==> src/rtl/seven_seg_scan_driver_if.sv <==
// Signal bundle between the two-digit scan driver and its pattern source / display pins.
// The master supplies patterns and enable; the slave (driver) returns the scanned bus and a frame strobe.
interface seven_seg_scan_driver_if;
    logic       i_EN;
    logic [6:0] i_SEG0;
    logic [6:0] i_SEG1;
    logic       i_BLANK1;
    logic [6:0] o_SEG;
    logic       o_CA;
    logic       o_FRAME;
    logic       dbg_slot;

    // o_FRAME is a one-cycle strobe with no back-pressure: i_SEG0/i_SEG1/i_BLANK1
    // are sampled on the edge that closes the cycle where o_FRAME is high.
    modport master (
        output i_EN, i_SEG0, i_SEG1, i_BLANK1,
        input  o_SEG, o_CA, o_FRAME, dbg_slot
    );
    modport slave (
        input  i_EN, i_SEG0, i_SEG1, i_BLANK1,
        output o_SEG, o_CA, o_FRAME, dbg_slot
    );
endinterface

==> src/rtl/seven_seg_scan_driver.sv <==
// Two-digit multiplexed 7-segment scan driver with per-frame shadow latching and
// a blanking dead-time at the start of each digit slot. All outputs come from flops.
module seven_seg_scan_driver #(
    parameter int SCAN_DIV     = 6000,
    parameter int BLANK_CYCLES = 120,
    parameter bit SEG_ACT_LOW  = 1'b0
) (
    input  logic                    CLK,
    input  logic                    i_RST_N,
    seven_seg_scan_driver_if.slave  bus
);
    localparam int             CW        = (SCAN_DIV > 1) ? $clog2(SCAN_DIV) : 1;
    localparam logic [CW-1:0]  CNT_LAST  = CW'(SCAN_DIV - 1);
    localparam logic [CW-1:0]  CNT_BLANK = CW'(BLANK_CYCLES);
    localparam logic [6:0]     SEG_OFF   = SEG_ACT_LOW ? 7'h7F : 7'h00;

    typedef enum logic {SLOT0 = 1'b0, SLOT1 = 1'b1} slot_e;

    logic [1:0]    sync_q;
    logic          run;
    slot_e         slot_q, slot_d;
    logic [CW-1:0] cnt_q, cnt_d;
    logic [6:0]    sh0_q, sh0_d, sh1_q, sh1_d;
    logic          shb_q, shb_d;
    logic [6:0]    seg_q, seg_d;
    logic          ca_q, ca_d;
    logic          frame_q, frame_d;
    logic          active;
    logic [6:0]    lit;

    // Reset asserts asynchronously but the scan only starts two clocks after release.
    always_ff @(posedge CLK or negedge i_RST_N) begin
        if (!i_RST_N) sync_q <= 2'b00;
        else          sync_q <= {sync_q[0], 1'b1};
    end
    assign run = sync_q[1];

    always_ff @(posedge CLK or negedge i_RST_N) begin
        if (!i_RST_N) begin
            slot_q  <= SLOT0;
            cnt_q   <= '0;
            sh0_q   <= '0;
            sh1_q   <= '0;
            shb_q   <= 1'b0;
            seg_q   <= SEG_OFF;
            ca_q    <= 1'b0;
            frame_q <= 1'b0;
        end else begin
            slot_q  <= slot_d;
            cnt_q   <= cnt_d;
            sh0_q   <= sh0_d;
            sh1_q   <= sh1_d;
            shb_q   <= shb_d;
            seg_q   <= seg_d;
            ca_q    <= ca_d;
            frame_q <= frame_d;
        end
    end

    always_comb begin
        slot_d = slot_q;
        cnt_d  = cnt_q;
        sh0_d  = sh0_q;
        sh1_d  = sh1_q;
        shb_d  = shb_q;
        lit    = 7'h00;
        active = run && bus.i_EN;

        if (!run) begin
            slot_d = SLOT0;
            cnt_d  = '0;
            sh0_d  = '0;
            sh1_d  = '0;
            shb_d  = 1'b0;
        end else if (!bus.i_EN) begin
            // Parked: shadows track the inputs so re-enable shows live values at once.
            slot_d = SLOT0;
            cnt_d  = '0;
            sh0_d  = bus.i_SEG0;
            sh1_d  = bus.i_SEG1;
            shb_d  = bus.i_BLANK1;
        end else if (cnt_q == CNT_LAST) begin
            cnt_d  = '0;
            slot_d = (slot_q == SLOT0) ? SLOT1 : SLOT0;
            if (slot_q == SLOT1) begin
                sh0_d = bus.i_SEG0;
                sh1_d = bus.i_SEG1;
                shb_d = bus.i_BLANK1;
            end
        end else begin
            cnt_d = cnt_q + 1'b1;
        end

        // Outputs are computed from the next position so they line up with slot/cnt.
        if (active && (cnt_d >= CNT_BLANK)) begin
            if (slot_d == SLOT0)  lit = sh0_d;
            else if (!shb_d)      lit = sh1_d;
        end
        seg_d   = lit ^ {7{SEG_ACT_LOW}};
        ca_d    = active && (slot_d == SLOT1);
        frame_d = active && (slot_d == SLOT1) && (cnt_d == CNT_LAST);
    end

    assign bus.o_SEG    = seg_q;
    assign bus.o_CA     = ca_q;
    assign bus.o_FRAME  = frame_q;
    assign bus.dbg_slot = slot_q;
endmodule

==> src/flat_wrapper.sv <==
// flat-port wrapper written by rule: the top's interface ports become plain ports
module seven_seg_scan_driver_flat 
#(
    parameter int SCAN_DIV     = 6000,
    parameter int BLANK_CYCLES = 120,
    parameter bit SEG_ACT_LOW  = 1'b0
)
  (CLK, i_RST_N, bus_i_EN, bus_i_SEG0, bus_i_SEG1, bus_i_BLANK1, bus_o_SEG, bus_o_CA, bus_o_FRAME, bus_dbg_slot);
  seven_seg_scan_driver_if bus_i ();
  input  logic CLK;
  input  logic i_RST_N;
  input wire logic [$bits(bus_i.i_EN)-1:0] bus_i_EN;
  input wire logic [$bits(bus_i.i_SEG0)-1:0] bus_i_SEG0;
  input wire logic [$bits(bus_i.i_SEG1)-1:0] bus_i_SEG1;
  input wire logic [$bits(bus_i.i_BLANK1)-1:0] bus_i_BLANK1;
  output wire logic [$bits(bus_i.o_SEG)-1:0] bus_o_SEG;
  output wire logic [$bits(bus_i.o_CA)-1:0] bus_o_CA;
  output wire logic [$bits(bus_i.o_FRAME)-1:0] bus_o_FRAME;
  output wire logic [$bits(bus_i.dbg_slot)-1:0] bus_dbg_slot;
  assign bus_i.i_EN = bus_i_EN;
  assign bus_i.i_SEG0 = bus_i_SEG0;
  assign bus_i.i_SEG1 = bus_i_SEG1;
  assign bus_i.i_BLANK1 = bus_i_BLANK1;
  assign bus_o_SEG = bus_i.o_SEG;
  assign bus_o_CA = bus_i.o_CA;
  assign bus_o_FRAME = bus_i.o_FRAME;
  assign bus_dbg_slot = bus_i.dbg_slot;
  seven_seg_scan_driver #(.SCAN_DIV(SCAN_DIV), .BLANK_CYCLES(BLANK_CYCLES), .SEG_ACT_LOW(SEG_ACT_LOW)) u_core (.CLK(CLK), .i_RST_N(i_RST_N), .bus(bus_i));
endmodule
==> config.mk <==
export PLATFORM = asap7
export DESIGN_NAME = seven_seg_scan_driver_flat
export DESIGN_NICKNAME = d
export VERILOG_FILES = /design/src/rtl/seven_seg_scan_driver_if.sv /design/src/rtl/seven_seg_scan_driver.sv /design/src/flat_wrapper.sv
export SDC_FILE = /design/constraint.sdc
export NUM_CORES = 1
export LEC_CHECK = 0
export BUFFER_PORTS_ARGS = -buffer_cell BUFx4_ASAP7_75t_R
export CORE_MARGIN = 1.5
export CORE_UTILIZATION = 55
export CORNER = BC
export DETAILED_ROUTE_END_ITERATION = 12
export GPL_ROUTABILITY_DRIVEN = 0
export PLACE_DENSITY = 0.78
export SLEW_MARGIN = 40
export SYNTH_ARGS = -nofsm -noshare
export SYNTH_HDL_FRONTEND = slang
export SYNTH_SLANG_ARGS = --single-unit
==> constraint.sdc <==
# times in ps, capacitances in fF
create_clock -name CLK -period 310 [get_ports CLK]
set_clock_uncertainty 20 [all_clocks]
set_input_delay 31 -clock CLK [delete_from_list [all_inputs] [get_ports CLK]]
set_output_delay 31 -clock CLK [all_outputs]
set_load 10 [all_outputs]
==> asap7_excerpts/config.mk <==
# Some lines of asap7/config.mk
# The design's config.mk overrides what is set with ?=.
export DONT_USE_CELLS          = *x1p*_ASAP7* *xp*_ASAP7*
export DONT_USE_CELLS          += SDF* ICG*
export MIN_ROUTING_LAYER       ?= M2
export MIN_CLK_ROUTING_LAYER   ?= M4
export MAX_ROUTING_LAYER       ?= M7
==> asap7_excerpts/tech.lef <==
# Some lines of asap7/lef/asap7_tech_1x_201209.lef
LAYER M1
  TYPE ROUTING ;
  DIRECTION VERTICAL ;
  PITCH 0.036 ;
  WIDTH 0.018 ;
END M1
LAYER M2
  TYPE ROUTING ;
  DIRECTION HORIZONTAL ;
  WIDTH 0.018 ;
  PITCH 0.045 0.036 ;
END M2
LAYER M3
  TYPE ROUTING ;
  DIRECTION VERTICAL ;
  PITCH 0.036 ;
  WIDTH 0.018 ;
END M3
LAYER M4
  TYPE ROUTING ;
  DIRECTION HORIZONTAL ;
  PITCH 0.048 ;
  WIDTH 0.024 ;
END M4
LAYER M5
  TYPE ROUTING ;
  DIRECTION VERTICAL ;
  PITCH 0.048 ;
  WIDTH 0.024 ;
END M5
LAYER M6
  TYPE ROUTING ;
  DIRECTION HORIZONTAL ;
  PITCH 0.064 ;
  WIDTH 0.032 ;
END M6
LAYER M7
  TYPE ROUTING ;
  DIRECTION VERTICAL ;
  PITCH 0.064 ;
  WIDTH 0.032 ;
  TYPE ROUTING ;
  DIRECTION VERTICAL ;
END M7
# Some lines of asap7/lef/asap7sc7p5t_28_R_1x_220121a.lef
SITE asap7sc7p5t
  CLASS CORE ;
  SIZE 0.054 BY 0.270 ;
END asap7sc7p5t
==> asap7_excerpts/setRC.tcl <==
# Some lines of asap7/setRC.tcl
# kohm/um and fF/um, for estimates until the routed wires are extracted.
set_layer_rc -layer M2 -resistance 4.62311E-02 -capacitance 1.84542E-01
set_layer_rc -layer M3 -resistance 3.63251E-02 -capacitance 1.53955E-01
set_layer_rc -layer M4 -resistance 2.03083E-02 -capacitance 1.89434E-01
set_layer_rc -layer M5 -resistance 1.93005E-02 -capacitance 1.71593E-01
set_layer_rc -layer M6 -resistance 1.18619E-02 -capacitance 1.76146E-01
set_layer_rc -layer M7 -resistance 1.25311E-02 -capacitance 1.47030E-01
set_wire_rc -signal -resistance 3.23151E-02 -capacitance 1.73323E-01
set_wire_rc -clock -resistance 5.13971E-02 -capacitance 1.44549E-01
==> asap7_excerpts/cells.lib <==
/* Parts of the Liberty data used for synthesis and timing (excerpt, values as in the source). It
   holds, for a selection of cell families, the type with the most instances after synthesis of run
   1. Some cells of the worst setup path after layout of run 1 are included. Some of that path's
   arcs have their delay table, in full. Units and nominal conditions, the same in each file, are
   given once. Everything else is left out. */
/* asap7/lib/NLDM/asap7sc7p5t_AO_RVT_FF_nldm_211120.lib.gz */
library (asap7sc7p5t_AO_RVT_FF_nldm_211120) {
  delay_model : table_lookup;
  capacitive_load_unit (1,ff);
  leakage_power_unit : "1pW";
  time_unit : "1ps";
  voltage_unit : "1V";
  input_threshold_pct_fall : 50;
  input_threshold_pct_rise : 50;
  nom_temperature : 0;
  nom_voltage : 0.77;
  output_threshold_pct_fall : 50;
  output_threshold_pct_rise : 50;
  slew_lower_threshold_pct_fall : 10;
  slew_lower_threshold_pct_rise : 10;
  slew_upper_threshold_pct_fall : 90;
  slew_upper_threshold_pct_rise : 90;
  operating_conditions (PVT_0P77V_0C) {
    process : 1;
    temperature : 0;
    voltage : 0.77;
  }
  cell (AOI21x1_ASAP7_75t_R) {
    area : 0.11664;
    leakage_power () {
      value : 80.7926;
    }
    pin (Y) {
      direction : output;
      function : "(!A1 * !B) + (!A2 * !B)";
      max_capacitance : 23.04;
    }
    pin (A1) {
      direction : input;
      capacitance : 1.23979;
      rise_capacitance : 1.22328;
      fall_capacitance : 1.23979;
    }
    pin (A2) {
      direction : input;
      capacitance : 1.08977;
      rise_capacitance : 1.08884;
      fall_capacitance : 1.08977;
    }
    pin (B) {
      direction : input;
      capacitance : 1.24162;
      rise_capacitance : 1.24162;
      fall_capacitance : 1.23913;
    }
  }
}
/* asap7/lib/NLDM/asap7sc7p5t_OA_RVT_FF_nldm_211120.lib.gz */
library (asap7sc7p5t_OA_RVT_FF_nldm_211120) {
  lu_table_template (delay_template_7x7_x1) {
    variable_1 : input_net_transition;
    variable_2 : total_output_net_capacitance;
  }
  cell (OA21x2_ASAP7_75t_R) {
    area : 0.10206;
    pin (Y) {
      direction : output;
      function : "(A1 * B) + (A2 * B)";
      max_capacitance : 92.16;
      timing () {
        related_pin : "A2";
        timing_sense : positive_unate;
        timing_type : combinational;
        cell_fall (delay_template_7x7_x1) {
          index_1 ("5, 10, 20, 40, 80, 160, 320");
          index_2 ("1.44, 2.88, 5.76, 11.52, 23.04, 46.08, 92.16");
          values ( \
            "16.8908, 19.3758, 23.4994, 30.7403, 44.3639, 71.1847, 124.669", \
            "18.2879, 20.7219, 24.8418, 32.0861, 45.7278, 72.5619, 126.048", \
            "21.2878, 23.7336, 27.8441, 35.063, 48.6815, 75.5031, 128.989", \
            "25.9783, 28.526, 32.736, 40.0696, 53.6931, 80.4713, 133.941", \
            "32.7493, 35.4234, 39.6951, 47.078, 60.8561, 87.7316, 141.215", \
            "42.1868, 45.1017, 49.6483, 57.189, 70.8879, 97.8209, 151.503", \
            "55.9443, 59.1944, 64.178, 72.1613, 86.1501, 112.922, 166.247" \
          );
        }
      }
    }
    pin (A1) {
      direction : input;
      capacitance : 0.618357;
      rise_capacitance : 0.61012;
      fall_capacitance : 0.618357;
    }
    pin (A2) {
      direction : input;
      capacitance : 0.64849;
      rise_capacitance : 0.64849;
      fall_capacitance : 0.648421;
    }
    pin (B) {
      direction : input;
      capacitance : 0.636321;
      rise_capacitance : 0.636321;
      fall_capacitance : 0.629252;
    }
  }
}
/* asap7/lib/NLDM/asap7sc7p5t_SIMPLE_RVT_FF_nldm_211120.lib.gz */
library (asap7sc7p5t_SIMPLE_RVT_FF_nldm_250407) {
  lu_table_template (delay_template_7x7) {
    variable_1 : input_net_transition;
    variable_2 : total_output_net_capacitance;
  }
  cell (NAND2x1_ASAP7_75t_R) {
    area : 0.08748;
    cell_leakage_power : 73.0228;
    leakage_power () {
      value : 73.0228;
    }
    pin (Y) {
      direction : output;
      function : "(!A) + (!B)";
      max_capacitance : 46.08;
    }
    pin (A) {
      direction : input;
      capacitance : 1.07898;
      rise_capacitance : 1.07898;
      fall_capacitance : 1.04531;
    }
    pin (B) {
      direction : input;
      capacitance : 1.08055;
      rise_capacitance : 1.07894;
      fall_capacitance : 1.08055;
    }
  }
  cell (OR4x1_ASAP7_75t_R) {
    area : 0.10206;
    pin (Y) {
      direction : output;
      function : "(A) + (B) + (C) + (D)";
      max_capacitance : 46.08;
      timing () {
        related_pin : "C";
        timing_sense : positive_unate;
        timing_type : combinational;
        cell_fall (delay_template_7x7) {
          index_1 ("5, 10, 20, 40, 80, 160, 320");
          index_2 ("0.72, 1.44, 2.88, 5.76, 11.52, 23.04, 46.08");
          values ( \
            "25.011, 27.8934, 32.5978, 40.5182, 54.6336, 81.568, 134.871", \
            "25.9044, 28.7735, 33.4832, 41.4054, 55.5268, 82.4623, 135.765", \
            "27.6714, 30.5369, 35.2469, 43.1719, 57.2928, 84.2386, 137.544", \
            "30.6466, 33.6204, 38.3894, 46.3987, 60.5524, 87.5018, 140.802", \
            "35.292, 38.3431, 43.2666, 51.441, 65.8672, 92.9728, 146.29", \
            "43.4682, 46.7068, 51.8352, 60.2463, 74.8031, 102.075, 155.58", \
            "58.0273, 61.5575, 67.1063, 75.9418, 90.8791, 118.162, 171.656" \
          );
        }
      }
    }
    pin (A) {
      direction : input;
      capacitance : 0.65693;
      rise_capacitance : 0.65693;
      fall_capacitance : 0.65538;
    }
    pin (B) {
      direction : input;
      capacitance : 0.613645;
      rise_capacitance : 0.602144;
      fall_capacitance : 0.613645;
    }
    pin (C) {
      direction : input;
      capacitance : 0.612334;
      rise_capacitance : 0.599666;
      fall_capacitance : 0.612334;
    }
    pin (D) {
      direction : input;
      capacitance : 0.630443;
      rise_capacitance : 0.61667;
      fall_capacitance : 0.630443;
    }
  }
}
/* asap7/lib/NLDM/asap7sc7p5t_SEQ_RVT_FF_nldm_220123.lib */
library (asap7sc7p5t_SEQ_RVT_FF_nldm_220123) {
  lu_table_template (delay_template_7x7) {
    variable_1 : input_net_transition;
    variable_2 : total_output_net_capacitance;
  }
  cell (DFFASRHQNx1_ASAP7_75t_R) {
    area : 0.37908;
    leakage_power () {
      value : 190.671;
    }
    pin (QN) {
      direction : output;
      function : "IQN";
      max_capacitance : 46.08;
      timing () {
        related_pin : "CLK";
        timing_sense : non_unate;
        timing_type : rising_edge;
        cell_fall (delay_template_7x7) {
          index_1 ("5, 10, 20, 40, 80, 160, 320");
          index_2 ("0.72, 1.44, 2.88, 5.76, 11.52, 23.04, 46.08");
          values ( \
            "36.5224, 40.4407, 46.7566, 56.3899, 71.9257, 99.6584, 153.253", \
            "38.0546, 41.9779, 48.2945, 57.9249, 73.4601, 101.169, 154.744", \
            "40.8568, 44.7739, 51.0991, 60.73, 76.2625, 103.966, 157.508", \
            "45.0069, 48.9207, 55.2367, 64.8754, 80.4174, 108.155, 161.747", \
            "50.5199, 54.4289, 60.7485, 70.3828, 85.9414, 113.695, 167.257", \
            "57.7569, 61.6462, 67.9493, 77.5765, 93.1119, 120.851, 174.49", \
            "66.8251, 70.6945, 76.9778, 86.5942, 102.135, 129.85, 183.41" \
          );
        }
      }
    }
    pin (CLK) {
      direction : input;
      capacitance : 0.503152;
      rise_capacitance : 0.503152;
      fall_capacitance : 0.502958;
    }
    pin (D) {
      direction : input;
      capacitance : 0.623429;
      rise_capacitance : 0.623429;
      fall_capacitance : 0.620511;
    }
    pin (RESETN) {
      direction : input;
      capacitance : 0.802909;
      rise_capacitance : 0.802909;
      fall_capacitance : 0.800303;
    }
    pin (SETN) {
      direction : input;
      capacitance : 1.16446;
      rise_capacitance : 1.16211;
      fall_capacitance : 1.16446;
    }
    ff (IQN,IQNN) {
      clear : "!SETN";
      clocked_on : "CLK";
      next_state : "!D";
      preset : "!RESETN";
    }
  }
}
**Use of the excerpt's cells after synthesis of run 1**

Instances and area:

| cell | count | area (µm²) |
|---|---|---|
| DFFASRHQNx1 | 39 | 14.784 |
| NAND2x1 | 22 | 1.925 |
| AOI21x1 | 14 | 1.633 |
| OR4x1 | 4 | 0.408 |
| OA21x2 | 1 | 0.102 |
| types not in the excerpt (32) | 118 | 11.926 |
| all cells | 198 | 30.778 |

**Slew, load and delay along the final worst setup path of run 1**

Loads are pin plus wire capacitance. Wire resistance can move a delay away from a plain table lookup.

- Kind: register to register
- Launch clock arrival: 38.1 ps

Arc by arc:

| cell | arc | edges | input wire delay (ps) | input transition (ps) | output load (fF) | cell delay (ps) | arrival at the output (ps) |
|---|---|---|---|---|---|---|---|
| DFFASRHQNx1 | CLK->QN | rise->fall | 0.0 | 24.5 | 4.57 | 57.5 | 95.6 |
| OR4x1 | C->Y | fall->fall | 0.2 | 36.9 | 5.61 | 45.1 | 140.9 |
| OR5x2 | C->Y | fall->fall | 0.8 | 35.4 | 5.59 | 51.2 | 192.9 |
| OA21x2 | A2->Y | fall->fall | 0.4 | 25.9 | 15.61 | 38.4 | 231.7 |
| OR2x4 | B->Y | fall->fall | 5.6 | 50.2 | 2.06 | 34.9 | 272.1 |
| NAND3x1 | B->Y | fall->rise | 0.2 | 10.7 | 1.47 | 13.1 | 285.4 |
| AOI21x1 | A1->Y | rise->fall | 0.2 | 23.6 | 0.68 | 9.9 | 295.5 |

- Arrival time: 295.5 ps
- Data required time: 323.0 ps
- Slack: 27.4 ps

==> results of run 1 <==
[metrics by stage]
stage | instances | setup slack, ps | power [mW] | util (%)
5_1_grt | 325 | 20.9 | 0.300 | 68.5
4_1_cts | 325 | 28.0 | 0.291 | 68.5
6_report | 325 | 27.4 | 0.291 | 68.5
2_1_floorplan | 237 | 46.3 | 0.160 | -
3_5_place_dp | 307 | 30.2 | 0.173 | 65.6
3_3_place_gp | 307 | 33.5 | 0.173 | 65.6
[cells by family (layout without fill, tap and decap cells)]
logic type | Yosys count | count (layout) | synth area share (%)
simple gates | 93 | 93 | 31.1
flops | 39 | 39 | 48.0
compound gates | 32 | 32 | 11.5
buf+inv | 28 | 62 | 6.58
xor+xnor | 5 | 5 | 2.65
other cells | 1 | 40 | 0.142
[cell usage after synthesis]
cell type | n | area share, %
AO21x1_ASAP7_75t_R | 8 | 2.3
OAI21x1_ASAP7_75t_R | 5 | 1.9
OAI22x1_ASAP7_75t_R | 1 | 0.47
XNOR2x1_ASAP7_75t_R | 1 | 0.57
NOR2x1_ASAP7_75t_R | 1 | 0.28
AOI21x1_ASAP7_75t_R | 14 | 5.3
OR3x4_ASAP7_75t_R | 2 | 0.85
BUFx4f_ASAP7_75t_R | 1 | 0.38
AND2x2_ASAP7_75t_R | 6 | 1.7
OA211x2_ASAP7_75t_R | 2 | 0.76
XNOR2x2_ASAP7_75t_R | 1 | 0.52
OR2x4_ASAP7_75t_R | 7 | 2.7
OR5x2_ASAP7_75t_R | 1 | 0.43
BUFx2_ASAP7_75t_R | 6 | 1.4
INVx1_ASAP7_75t_R | 14 | 2.0
AND3x2_ASAP7_75t_R | 1 | 0.33
TIEHIx1_ASAP7_75t_R | 1 | 0.14
OR5x1_ASAP7_75t_R | 1 | 0.38
OR3x2_ASAP7_75t_R | 1 | 0.33
NAND3x2_ASAP7_75t_R | 1 | 0.95
OR3x1_ASAP7_75t_R | 4 | 1.1
OR4x1_ASAP7_75t_R | 4 | 1.3
AND4x1_ASAP7_75t_R | 3 | 0.99
BUFx3_ASAP7_75t_R | 2 | 0.57
BUFx6f_ASAP7_75t_R | 4 | 1.9
OR4x2_ASAP7_75t_R | 1 | 0.38
DFFASRHQNx1_ASAP7_75t_R | 39 | 48
XOR2x2_ASAP7_75t_R | 3 | 1.6
OR2x2_ASAP7_75t_R | 14 | 4.0
OA21x2_ASAP7_75t_R | 1 | 0.33
AND5x1_ASAP7_75t_R | 1 | 0.38
AOI22x1_ASAP7_75t_R | 1 | 0.47
AND3x1_ASAP7_75t_R | 14 | 4.0
BUFx4_ASAP7_75t_R | 1 | 0.33
NAND3x1_ASAP7_75t_R | 8 | 4.2
NAND2x1_ASAP7_75t_R | 22 | 6.3
OR2x6_ASAP7_75t_R | 1 | 0.57
[power by group]
part	total [mW]	leakage [nW]	internal (mW)	switching [mW]
combinational	0.0487	14.3	0.0222	0.0265
clock	0.118	0.598	0.0580	0.0603
sequential	0.124	4.05	0.120	0.00319
total	0.291	18.9	0.201	0.0900
[worst paths after layout]
path / startpoint / end / slack [ps]
setup / recovery: u_core.cnt_q[1] / u_core.bus.o_SEG[6] / 27
setup reg to reg: u_core.cnt_q[1] / u_core.bus.o_SEG[6] / 27
max in group asynchronous: i_RST_N / u_core.sh0_q[2] / 221
min in group asynchronous: i_RST_N / u_core.cnt_q[12] / 16
hold reg to reg: u_core.sync_q[0] / u_core.sync_q[1] / 11
hold / removal: bus_i_EN / u_core.bus.o_CA / 3
[sequential cells by signal, summed over array words and instances (netlist names)]
| signal | cells |
|---|---|
| u_core.sh1_q | 7 |
| u_core.bus.o_SEG | 7 |
| u_core.bus.o_CA | 1 |
| u_core.sh0_q | 7 |
| u_core.bus.o_FRAME | 1 |
| u_core.shb_q | 1 |
| u_core.cnt_q | 13 |
| u_core.sync_q | 2 |
[worst max-delay path, cell delays in order, from the launching register on]
cell and delay, ps:
DFFASRHQNx1_ASAP7_75t_R 58, OR4x1_ASAP7_75t_R 45, OR5x2_ASAP7_75t_R 51, OA21x2_ASAP7_75t_R 38, OR2x4_ASAP7_75t_R 35, NAND3x1_ASAP7_75t_R 13, AOI21x1_ASAP7_75t_R 10
[final cells by class]
type                            count  area [µm²]
Timing Repair Buffer               41        3.82
Multi-Input combinational cell    130        13.9
Tap cell                           54        1.57
Clock buffer                        7       0.773
Fill cell                         292        17.1
Sequential cell                    39        14.8
Inverter                           14       0.612
Tie cell                           40        1.75
[metal layers]
layer / GRT usage (%) / up-vias / share of wire (%)
M1: - / 758 / -
M2: 11.4 / 1066 / 36
M3: 12.2 / 81 / 53
M4: 1.79 / 22 / 6.3
M5: 2.45 / 0 / 4.9
M6: 0 / 0 / 0
M7: 0 / - / 0
==> metrics.txt, run 1 <==
# TYPE chip_impl_metric gauge
chip_impl_metric{name="finalCriticalPeriod",unit="ps"} 283
chip_impl_metric{name="period_share",unit="%"} 91.2
chip_impl_metric{name="htreeDepth",unit=""} 2
chip_impl_info{name="most-common-layout-cells",value="40 x TIEHIx1_ASAP7_75t_R, 39 x DFFASRHQNx1_ASAP7_75t_R, 27 x BUFx4_ASAP7_75t_R, 22 x NAND2x1_ASAP7_75t_R, 16 x BUFx2_ASAP7_75t_R"} 1
chip_impl_metric{name="detailedRoute.firstIterationViolations",unit=""} 41
chip_impl_metric{name="post-route-drc-count",unit=""} 0
chip_impl_metric{name="m3RoutedLength",unit="µm"} 266
chip_impl_metric{name="synth_area_per_cell",unit="µm²"} 0.155
chip_impl_metric{name="worst_setup_hold_path_clk_slew",unit="ps"} 25
chip_impl_metric{name="power.ir.vdd_worst",unit="V"} 0.00226
chip_impl_metric{name="fp.dieH",unit="µm"} 10.5
chip_impl_info{name="cp-start-kind",value="register"} 1
chip_impl_metric{name="grt_overflow",unit=""} 0
chip_impl_metric{name="first_global_vias",unit=""} 1842
chip_impl_metric{name="tightest_slew",unit="ps"} 129
chip_impl_metric{name="postCtsResizedCells",unit=""} 0
chip_impl_metric{name="critical_path_required",unit="ps"} 323
chip_impl_metric{name="timing.reg2reg.worst_path_depth",unit=""} 6
chip_impl_metric{name="standby_leakage_power",unit="nW"} 18.9
chip_impl_info{name="worst_hold_path_type",value="in -> reg"} 1
chip_impl_metric{name="drive_above_1_share",unit="%"} 33.2
chip_impl_metric{name="ys_seq_area_share",unit="%"} 48.0
chip_impl_metric{name="timing.slew.headroom",unit="%"} 59.8
chip_impl_metric{name="overall_global_routing_resource_usage",unit="%"} 5.73
chip_impl_metric{name="maxCapViolCount",unit=""} 0
chip_impl_metric{name="initial_util",unit="%"} 56.7
chip_impl_metric{name="yosysWarningCount",unit=""} 1
chip_impl_metric{name="cts-root-to-sink-buffers",unit=""} 2
chip_impl_metric{name="holdPathStages",unit=""} 3
chip_impl_metric{name="placed_area",unit="µm²"} 35.7
chip_impl_metric{name="wire_length_of_the_first_global_routing_pass",unit="µm"} 818
chip_impl_metric{name="synth_cell_types",unit=""} 37
chip_impl_info{name="layout_commonest_cell",value="TIEHIx1_ASAP7_75t_R"} 1
chip_impl_metric{name="port_buffers",unit=""} 27
chip_impl_metric{name="final_max_slew_viol_count",unit=""} 0
chip_impl_metric{name="layout.cell_area.non_filler",unit="µm²"} 37.2
chip_impl_metric{name="final_net_count",unit=""} 289
chip_impl_metric{name="pin_count_of_the_biggest_net_entering_global_routing",unit=""} 40
chip_impl_metric{name="cts_num_sinks",unit=""} 39
chip_impl_metric{name="achievable-frequency",unit="GHz"} 3.54
chip_impl_metric{name="finalHoldWorstSlack",unit="ps"} 3.04
chip_impl_metric{name="post_cts.repair.setup_buffers",unit=""} 0
chip_impl_metric{name="ioPinCount",unit=""} 28
chip_impl_metric{name="floorplan.die_area",unit="µm²"} 110
chip_impl_metric{name="drt-pass1-iter-count",unit=""} 4
chip_impl_metric{name="drt.antenna.violating_nets",unit=""} 0
chip_impl_metric{name="m2Wirelength",unit="µm"} 181
chip_impl_info{name="crit_type",value="reg -> reg"} 1
chip_impl_metric{name="mappedNetlistArea",unit="µm²"} 30.8
chip_impl_metric{name="post_drt_wl_per_cell",unit="µm"} 1.56
chip_impl_metric{name="cts-hold-fix-buffers",unit=""} 11
chip_impl_metric{name="synth.ff_latch_count",unit=""} 39
chip_impl_metric{name="post-dp-hpwl",unit="µm"} 371
chip_impl_info{name="clk_root_buffer_cell",value="BUFx2_ASAP7_75t_R"} 1
chip_impl_metric{name="layout-area-overhead-vs-synth",unit="%"} 21.0
chip_impl_metric{name="dieWidth",unit="µm"} 10.5
chip_impl_metric{name="syn_inst",unit=""} 198
chip_impl_metric{name="arrival",unit="ps"} 296
chip_impl_metric{name="route.m4.wl",unit="µm"} 32
chip_impl_info{name="unrepaired_setup_endpoints_after_global_routing",value="false"} 1
chip_impl_metric{name="timing.final.setup_violations",unit=""} 0
chip_impl_metric{name="detail_route.wirelength",unit="µm"} 506
chip_impl_metric{name="core-area",unit="µm²"} 54.3
chip_impl_metric{name="rows",unit=""} 27
chip_impl_metric{name="report.final.hold_viol_count",unit=""} 0
chip_impl_info{name="clock_tree_from_tritoncts",value="done"} 1
chip_impl_metric{name="route.detailed.vias_per_inst",unit=""} 5.93
chip_impl_metric{name="cts_inserted_buffers",unit=""} 5
chip_impl_metric{name="fin_tns_setup",unit="ps"} 0
chip_impl_metric{name="critical_path.max_fanout",unit=""} 16
chip_impl_info{name="outcome",value="completed"} 1
chip_impl_metric{name="route.vias.total",unit=""} 1927
chip_impl_metric{name="insertion_delay_of_the_later_clocked_pin_in_the_worst_skew_pair",unit="ps"} 39
chip_impl_info{name="crit_path_end_kind",value="register"} 1
chip_impl_metric{name="count_of_inserted_antenna_diode_cells",unit=""} 0
chip_impl_metric{name="power-per-cell-area",unit="mW/mm²"} 7810
Note: power is estimated with default switching activity, not from simulation.
==> run 2, diff against run 1 <==
CTS_BUF_LIST = BUFx8_ASAP7_75t_R   (was unset)
==> run 2 against run 1 <==
  * Fmax up 0.76%
  * Clock power grew 28%
  * Largest power group is now clock
  * Worst setup slack improved by 2.1 ps
  * Critical path type unchanged
  * Via count shrank 0.73%
==> metrics.txt, run 2 (synthesis gave the netlist of run 1 again) <==
# TYPE chip_impl_metric gauge
chip_impl_info{name="outcome",value="completed"} 1
chip_impl_metric{name="port_buffers",unit=""} 27
chip_impl_info{name="clk_root_buffer_cell",value="BUFx8_ASAP7_75t_R"} 1
chip_impl_metric{name="timing.final.setup_violations",unit=""} 0
chip_impl_metric{name="post-route-drc-count",unit=""} 0
chip_impl_metric{name="insertion_delay_of_the_later_clocked_pin_in_the_worst_skew_pair",unit="ps"} 36
chip_impl_metric{name="cts_inserted_buffers",unit=""} 5
chip_impl_metric{name="first_global_vias",unit=""} 1835
chip_impl_metric{name="cts_num_sinks",unit=""} 39
chip_impl_metric{name="m2Wirelength",unit="µm"} 186
chip_impl_info{name="slowest_stage",value="DFFASRHQNx1_ASAP7_75t_R"} 1
chip_impl_metric{name="route.vias.total",unit=""} 1913
chip_impl_metric{name="drt.antenna.violating_nets",unit=""} 0
chip_impl_metric{name="critical_path_required",unit="ps"} 319
chip_impl_metric{name="flip_flop_count_of_the_largest_register_after_layout",unit=""} 13
chip_impl_metric{name="detailedRoute.firstIterationViolations",unit=""} 23
chip_impl_metric{name="detail_route.wirelength",unit="µm"} 506
chip_impl_metric{name="htreeDepth",unit=""} 2
chip_impl_info{name="worst_hold_path_type",value="in -> reg"} 1
chip_impl_metric{name="post_cts.repair.setup_buffers",unit=""} 0
chip_impl_metric{name="post_drt_wl_per_cell",unit="µm"} 1.55
chip_impl_info{name="max_flop_register",value="u_core.cnt_q"} 1
chip_impl_metric{name="wire_length_of_the_first_global_routing_pass",unit="µm"} 818
chip_impl_metric{name="route.m4.wl",unit="µm"} 29
chip_impl_metric{name="initial_util",unit="%"} 56.7
chip_impl_info{name="cp-start-kind",value="register"} 1
chip_impl_metric{name="cts-root-to-sink-buffers",unit=""} 2
chip_impl_metric{name="pin_count_of_the_biggest_net_entering_global_routing",unit=""} 38
chip_impl_metric{name="power-per-cell-area",unit="mW/mm²"} 8640
chip_impl_metric{name="timing.reg2reg.worst_path_depth",unit=""} 6
chip_impl_metric{name="critical_path_cell_count",unit=""} 6
chip_impl_metric{name="ioPinCount",unit=""} 28
chip_impl_metric{name="reg2reg_setup_slack",unit="ps"} 30
chip_impl_metric{name="finalHoldWorstSlack",unit="ps"} 8.57
chip_impl_metric{name="achievable-frequency",unit="GHz"} 3.57
chip_impl_metric{name="cts-hold-fix-buffers",unit=""} 11
chip_impl_metric{name="route.detailed.vias_per_inst",unit=""} 5.87
chip_impl_metric{name="final_max_slew_viol_count",unit=""} 0
chip_impl_metric{name="floorplan.die_area",unit="µm²"} 110
chip_impl_metric{name="cpPeakStageDelay",unit="ps"} 54
chip_impl_metric{name="grt_overflow",unit=""} 0
chip_impl_info{name="crit_type",value="reg -> reg"} 1
chip_impl_info{name="cp_launch_point",value="u_core.cnt_q[0]"} 1
chip_impl_metric{name="worst_setup_hold_path_clk_slew",unit="ps"} 11
chip_impl_metric{name="postCtsResizedCells",unit=""} 0
chip_impl_metric{name="count_of_inserted_antenna_diode_cells",unit=""} 0
chip_impl_metric{name="m3RoutedLength",unit="µm"} 263
chip_impl_metric{name="overall_global_routing_resource_usage",unit="%"} 5.74
chip_impl_metric{name="timing.slew.headroom",unit="%"} 73.0
chip_impl_metric{name="fp.dieH",unit="µm"} 10.5
chip_impl_info{name="unrepaired_setup_endpoints_after_global_routing",value="false"} 1
chip_impl_metric{name="tightest_slew",unit="ps"} 86.5
chip_impl_metric{name="report.final.hold_viol_count",unit=""} 0
chip_impl_metric{name="core-area",unit="µm²"} 54.3
chip_impl_info{name="critical_path.reg2reg.startpoint",value="u_core.cnt_q[0]"} 1
chip_impl_metric{name="finalCriticalPeriod",unit="ps"} 280
chip_impl_metric{name="period_share",unit="%"} 90.5
chip_impl_metric{name="post-dp-hpwl",unit="µm"} 371
chip_impl_metric{name="standby_leakage_power",unit="nW"} 19.3
chip_impl_info{name="clock_tree_from_tritoncts",value="done"} 1
chip_impl_info{name="cp_top_family",value="simple AND/OR/NAND/NOR gates"} 1
chip_impl_metric{name="critical_path.max_fanout",unit=""} 7
chip_impl_info{name="worst_setup_path_endpoint",value="u_core.bus.o_SEG[4]"} 1
chip_impl_metric{name="fin_tns_setup",unit="ps"} 0
chip_impl_metric{name="drive_above_1_share",unit="%"} 33.5
chip_impl_metric{name="maxCapViolCount",unit=""} 0
chip_impl_metric{name="count_of_buffering_cells_on_the_critical_path_with_inverters_included",unit=""} 0
chip_impl_metric{name="rows",unit=""} 27
chip_impl_info{name="timing.rr.end",value="u_core.bus.o_SEG[4]"} 1
chip_impl_metric{name="final_net_count",unit=""} 290
chip_impl_metric{name="drt-pass1-iter-count",unit=""} 4
chip_impl_metric{name="dieWidth",unit="µm"} 10.5
chip_impl_metric{name="layout-area-overhead-vs-synth",unit="%"} 22.3
chip_impl_metric{name="arrival",unit="ps"} 290
chip_impl_info{name="crit_path_end_kind",value="register"} 1
chip_impl_info{name="most-common-layout-cells",value="40 x TIEHIx1_ASAP7_75t_R, 39 x DFFASRHQNx1_ASAP7_75t_R, 27 x BUFx4_ASAP7_75t_R, 22 x NAND2x1_ASAP7_75t_R"} 1
chip_impl_info{name="crit_chain",value="OR4x1, OR5x2, XNOR2x1, AND4x1, NAND3x1, AOI21x1"} 1
chip_impl_info{name="layout_commonest_cell",value="TIEHIx1_ASAP7_75t_R"} 1
chip_impl_metric{name="power.ir.vdd_worst",unit="V"} 0.00310
## run 2: cell types whose count changed in the layout (fill, tap and decap cells not counted)
cell,delta
INVx2_ASAP7_75t_R,+1
BUFx12_ASAP7_75t_R,-1
BUFx8_ASAP7_75t_R,+5
BUFx2_ASAP7_75t_R,-4
## run 2: how the worst min path moves through the flow
stage / from / endpoint / slack (ps) / cells past startpoint
finish: bus_i_SEG1[5] / u_core.sh1_q[5] / 9 / 3
detailed placement: u_core.sync_q[0] / u_core.sync_q[1] / 11 / 1
floorplan: i_RST_N / u_core.bus.o_CA / -6 / 0
global route: bus_i_SEG1[5] / u_core.sh1_q[5] / 8 / 3
CTS: bus_i_BLANK1 / u_core.shb_q / 0.4 / 2
global placement: u_core.sync_q[0] / u_core.sync_q[1] / 11 / 1
## run 2: metrics by stage
step	util [%]	instance area [µm²]	instances	worst slack (ps)	power, mW
global route	69.3	37.6	326	22.9	0.335
global placement	65.6	35.7	307	33.5	0.173
CTS	69.2	37.6	325	29.4	0.326
detailed placement	65.6	35.7	307	30.2	0.173
finish	69.3	37.6	326	29.6	0.325
floorplan	-	32.5	237	46.3	0.160
## run 2: area by class of cell
| cell class | count | area, µm² |
|---|---|---|
| clock inverter | 1 | 0.0583 |
| sequential | 39 | 14.8 |
| tie | 40 | 1.75 |
| multi-input combinational | 130 | 13.9 |
| timing repair buffer | 42 | 3.89 |
| fill | 288 | 16.7 |
| tap | 54 | 1.57 |
| inverter | 14 | 0.612 |
| clock buffer | 6 | 1.05 |
## run 2: power by group
part / internal [mW] / switching [mW] / leakage [nW]
logic: 0.0224 / 0.0266 / 14.3
clock network: 0.0885 / 0.0629 / 0.946
registers: 0.122 / 0.00320 / 4.05
total: 0.233 / 0.0926 / 19.3
## run 2: per-layer routing
layer	vias to the layer above	global-route usage, %	part of all wire [%]
M7	-	0	0
M4	22	1.79	5.7
M6	0	0	0
M1	760	-	-
M5	0	2.57	5.1
M2	1052	11.6	37
M3	79	12.0	52
## run 2: worst reg2reg max path, delay by kind of cell, from the launching register on
family / cells / stage delay, ps
AND/OR/NAND/NOR: 4 / 168
AO/OA/AOI/OAI: 1 / 11
flip-flops: 1 / 54
XOR/XNOR: 1 / 21
==> run 3, diff against run 2 <==
clock period = 340 ps   (was 310 ps; I/O delays follow)
==> run 3 against run 2 <==
  * Routed wire length decreased by 0.20%
  * Largest cell class unchanged
  * Global-route usage hardly changed
  * Fmax fell by 5.5%
  * The run now ends with negative hold slack unresolved
  * Critical path type unchanged
  * Worst setup slack better by 14 ps
  * Die area is the same
  * Largest power group unchanged
==> metrics.txt, run 3 (synthesis gave the netlist of run 1 again) <==
# TYPE chip_impl_metric gauge
chip_impl_info{name="max_flop_register",value="u_core.cnt_q"} 1
chip_impl_info{name="clk_root_buffer_cell",value="BUFx8_ASAP7_75t_R"} 1
chip_impl_metric{name="multi_input_area",unit="µm²"} 13.9
chip_impl_metric{name="route.detailed.vias_per_inst",unit=""} 6.09
chip_impl_metric{name="drive_above_1_share",unit="%"} 30.5
chip_impl_metric{name="timing.slew.headroom",unit="%"} 70.7
chip_impl_metric{name="fp.dieH",unit="µm"} 10.5
chip_impl_metric{name="grtUsagem2",unit="%"} 11.8
chip_impl_metric{name="post_drt_wl_per_cell",unit="µm"} 1.60
chip_impl_info{name="crit_path_end_kind",value="register"} 1
chip_impl_metric{name="p_switching",unit="µW"} 87.9
chip_impl_metric{name="initial_util",unit="%"} 56.7
chip_impl_metric{name="arrival",unit="ps"} 307
chip_impl_info{name="most-common-layout-cells",value="40 x TIEHIx1_ASAP7_75t_R, 39 x DFFASRHQNx1_ASAP7_75t_R, 27 x BUFx4_ASAP7_75t_R, 22 x NAND2x1_ASAP7_75t_R, 15 x INVx1_ASAP7_75t_R"} 1
chip_impl_metric{name="route.vias.total",unit=""} 1924
chip_impl_info{name="critical_path.reg2reg.startpoint",value="u_core.cnt_q[1]"} 1
chip_impl_metric{name="final_net_count",unit=""} 279
chip_impl_metric{name="tightest_slew",unit="ps"} 93.8
chip_impl_info{name="worst_setup_path_endpoint",value="u_core.bus.o_SEG[4]"} 1
chip_impl_metric{name="power-per-cell-area",unit="mW/mm²"} 7820
chip_impl_metric{name="achievable-frequency",unit="GHz"} 3.37
chip_impl_metric{name="finalCriticalPeriod",unit="ps"} 297
chip_impl_info{name="layout_commonest_cell",value="TIEHIx1_ASAP7_75t_R"} 1
chip_impl_metric{name="final_max_slew_viol_count",unit=""} 0
chip_impl_metric{name="dieWidth",unit="µm"} 10.5
chip_impl_metric{name="drt.antenna.violating_nets",unit=""} 0
chip_impl_info{name="unrepaired_setup_endpoints_after_global_routing",value="false"} 1
chip_impl_metric{name="detail_route.wirelength",unit="µm"} 505
chip_impl_metric{name="post-dp-hpwl",unit="µm"} 371
chip_impl_metric{name="period_share",unit="%"} 87.3
chip_impl_metric{name="postCtsResizedCells",unit=""} 0
chip_impl_metric{name="maxCapViolCount",unit=""} 0
chip_impl_metric{name="fin_tns_setup",unit="ps"} 0
chip_impl_info{name="crit_chain",value="OR4x1, OR5x2, AND3x1, INVx1, AO21x1, AOI21x1"} 1
chip_impl_metric{name="wire_length_of_the_first_global_routing_pass",unit="µm"} 824
chip_impl_info{name="worst_hold_path_type",value="in -> async"} 1
chip_impl_metric{name="cpPeakStageDelay",unit="ps"} 54
chip_impl_metric{name="port_buffers",unit=""} 27
chip_impl_metric{name="critical_path_required",unit="ps"} 350
chip_impl_info{name="violations_in_the_final_reports",value="negative hold slack"} 1
chip_impl_metric{name="timing.reg2reg.worst_path_depth",unit=""} 6
chip_impl_metric{name="netSwitchingFraction",unit="%"} 30.6
chip_impl_metric{name="detailedRoute.firstIterationViolations",unit=""} 102
chip_impl_metric{name="pin_count_of_the_biggest_net_entering_global_routing",unit=""} 40
chip_impl_metric{name="cts_num_sinks",unit=""} 39
chip_impl_metric{name="worst_setup_hold_path_clk_slew",unit="ps"} 13
chip_impl_metric{name="first_global_vias",unit=""} 1854
chip_impl_metric{name="seq_power_share",unit="%"} 39.6
chip_impl_metric{name="critical_path_cell_count",unit=""} 6
chip_impl_metric{name="ff_latch_area",unit="µm²"} 14.8
chip_impl_metric{name="post_cts.repair.setup_buffers",unit=""} 0
chip_impl_metric{name="num-fill-cells",unit=""} 297
chip_impl_metric{name="clock_power_share",unit="%"} 45.8
chip_impl_metric{name="finalHoldWorstSlack",unit="ps"} -0.374
chip_impl_metric{name="power.ir.vdd_worst",unit="V"} 0.00201
chip_impl_metric{name="htreeDepth",unit=""} 2
chip_impl_metric{name="core-area",unit="µm²"} 54.3
chip_impl_metric{name="grt_overflow",unit=""} 0
chip_impl_metric{name="layout.cell_area.non_filler",unit="µm²"} 36.8
chip_impl_metric{name="floorplan.die_area",unit="µm²"} 110
chip_impl_info{name="cp_launch_point",value="u_core.cnt_q[1]"} 1
chip_impl_info{name="slowest_stage",value="DFFASRHQNx1_ASAP7_75t_R"} 1
chip_impl_metric{name="critical_path.max_fanout",unit=""} 13
chip_impl_metric{name="report.final.hold_viol_count",unit=""} 5
chip_impl_info{name="crit_type",value="reg -> reg"} 1
chip_impl_metric{name="drt-pass1-iter-count",unit=""} 4
chip_impl_info{name="outcome",value="complete, but fails checks"} 1
chip_impl_metric{name="total_power",unit="µW"} 287
chip_impl_metric{name="post-route-drc-count",unit=""} 0
chip_impl_metric{name="cts-hold-fix-buffers",unit=""} 3
chip_impl_metric{name="ioPinCount",unit=""} 28
chip_impl_metric{name="gr-usage-m3",unit="%"} 12.1
chip_impl_info{name="cp_top_family",value="simple AND/OR/NAND/NOR gates"} 1
chip_impl_info{name="timing.rr.end",value="u_core.bus.o_SEG[4]"} 1
chip_impl_metric{name="timing.final.setup_violations",unit=""} 0
chip_impl_info{name="cp-start-kind",value="register"} 1
chip_impl_metric{name="insertion_delay_of_the_later_clocked_pin_in_the_worst_skew_pair",unit="ps"} 37
chip_impl_metric{name="reg2reg_setup_slack",unit="ps"} 43
chip_impl_metric{name="count_of_inserted_antenna_diode_cells",unit=""} 0
chip_impl_metric{name="power_report.internal_total",unit="µW"} 200
chip_impl_metric{name="rows",unit=""} 27
chip_impl_metric{name="count_of_buffering_cells_on_the_critical_path_with_inverters_included",unit=""} 1
chip_impl_metric{name="grtUsagem4",unit="%"} 1.39
chip_impl_metric{name="flip_flop_count_of_the_largest_register_after_layout",unit=""} 13
chip_impl_metric{name="cts_inserted_buffers",unit=""} 5
chip_impl_metric{name="cts-root-to-sink-buffers",unit=""} 2
chip_impl_metric{name="placed_area",unit="µm²"} 35.5
chip_impl_metric{name="overall_global_routing_resource_usage",unit="%"} 5.76
chip_impl_info{name="grt-busiest-layer",value="M3"} 1
chip_impl_metric{name="standby_leakage_power",unit="nW"} 18.6
chip_impl_metric{name="layout-area-overhead-vs-synth",unit="%"} 19.5
chip_impl_metric{name="comb_power_share",unit="%"} 14.7
chip_impl_info{name="clock_tree_from_tritoncts",value="done"} 1
[run 3: cell types whose count changed in the layout (fill, tap and decap cells not counted)]
| cell | delta |
|---|---|
| BUFx2_ASAP7_75t_R | -9 |
| BUFx3_ASAP7_75t_R | -2 |
| INVx3_ASAP7_75t_R | +2 |
| BUFx8_ASAP7_75t_R | -1 |
| INVx1_ASAP7_75t_R | +1 |
| INVx2_ASAP7_75t_R | -1 |
[run 3: area by class of cell]
cell class / count / share of cell area, %
timing repair buffer: 31 / 8.33
clock inverter: 3 / 0.515
sequential: 39 / 40.2
tie: 40 / 4.76
clock buffer: 5 / 2.38
inverter: 14 / 1.67
tap: 54 / 4.28
multi-input combinational: 130 / 37.9
[run 3: worst min path at each step]
stage,from,endpoint,slack (ps),cells after the start
floorplan,i_RST_N,u_core.bus.o_CA,-3,0
global placement,u_core.sync_q[0],u_core.sync_q[1],11,1
detailed placement,u_core.sync_q[0],u_core.sync_q[1],11,1
CTS,bus_i_SEG0[2],u_core.sh0_q[2],0.2,3
global route,bus_i_SEG0[4],u_core.sh0_q[4],0.05,3
finish,i_RST_N,u_core.cnt_q[11],-0.4,2
[run 3: routing by layer]
metal	wire length, µm	vias to the layer above
M7	0	-
M6	0	0
M5	27	0
M4	23	24
M3	268	91
M2	185	1069
M1	-	740
[run 3: stage by stage]
stage,utilization [%],instances,worst slack [ps],hold slack [ps]
6_report,67.7,316,43.3,-0.374
5_1_grt,67.7,316,33.0,0.0451
4_1_cts,67.7,316,43.1,0.233
3_5_place_dp,65.3,305,46.1,11.4
3_3_place_gp,65.3,305,50.9,11.1
2_1_floorplan,-,237,76.3,-2.90
[run 3: power groups by stage]
| stage | Sequential, mW | Clock, mW | Combinational (mW) |
|---|---|---|---|
| final | 0.114 | 0.132 | 0.0422 |
| after global placement | 0.116 | 0 | 0.0410 |
| after global routing | 0.114 | 0.136 | 0.0443 |
| after floorplan | 0.116 | 0 | 0.0303 |
| after detailed placement | 0.116 | 0 | 0.0412 |
| after CTS | 0.114 | 0.132 | 0.0421 |
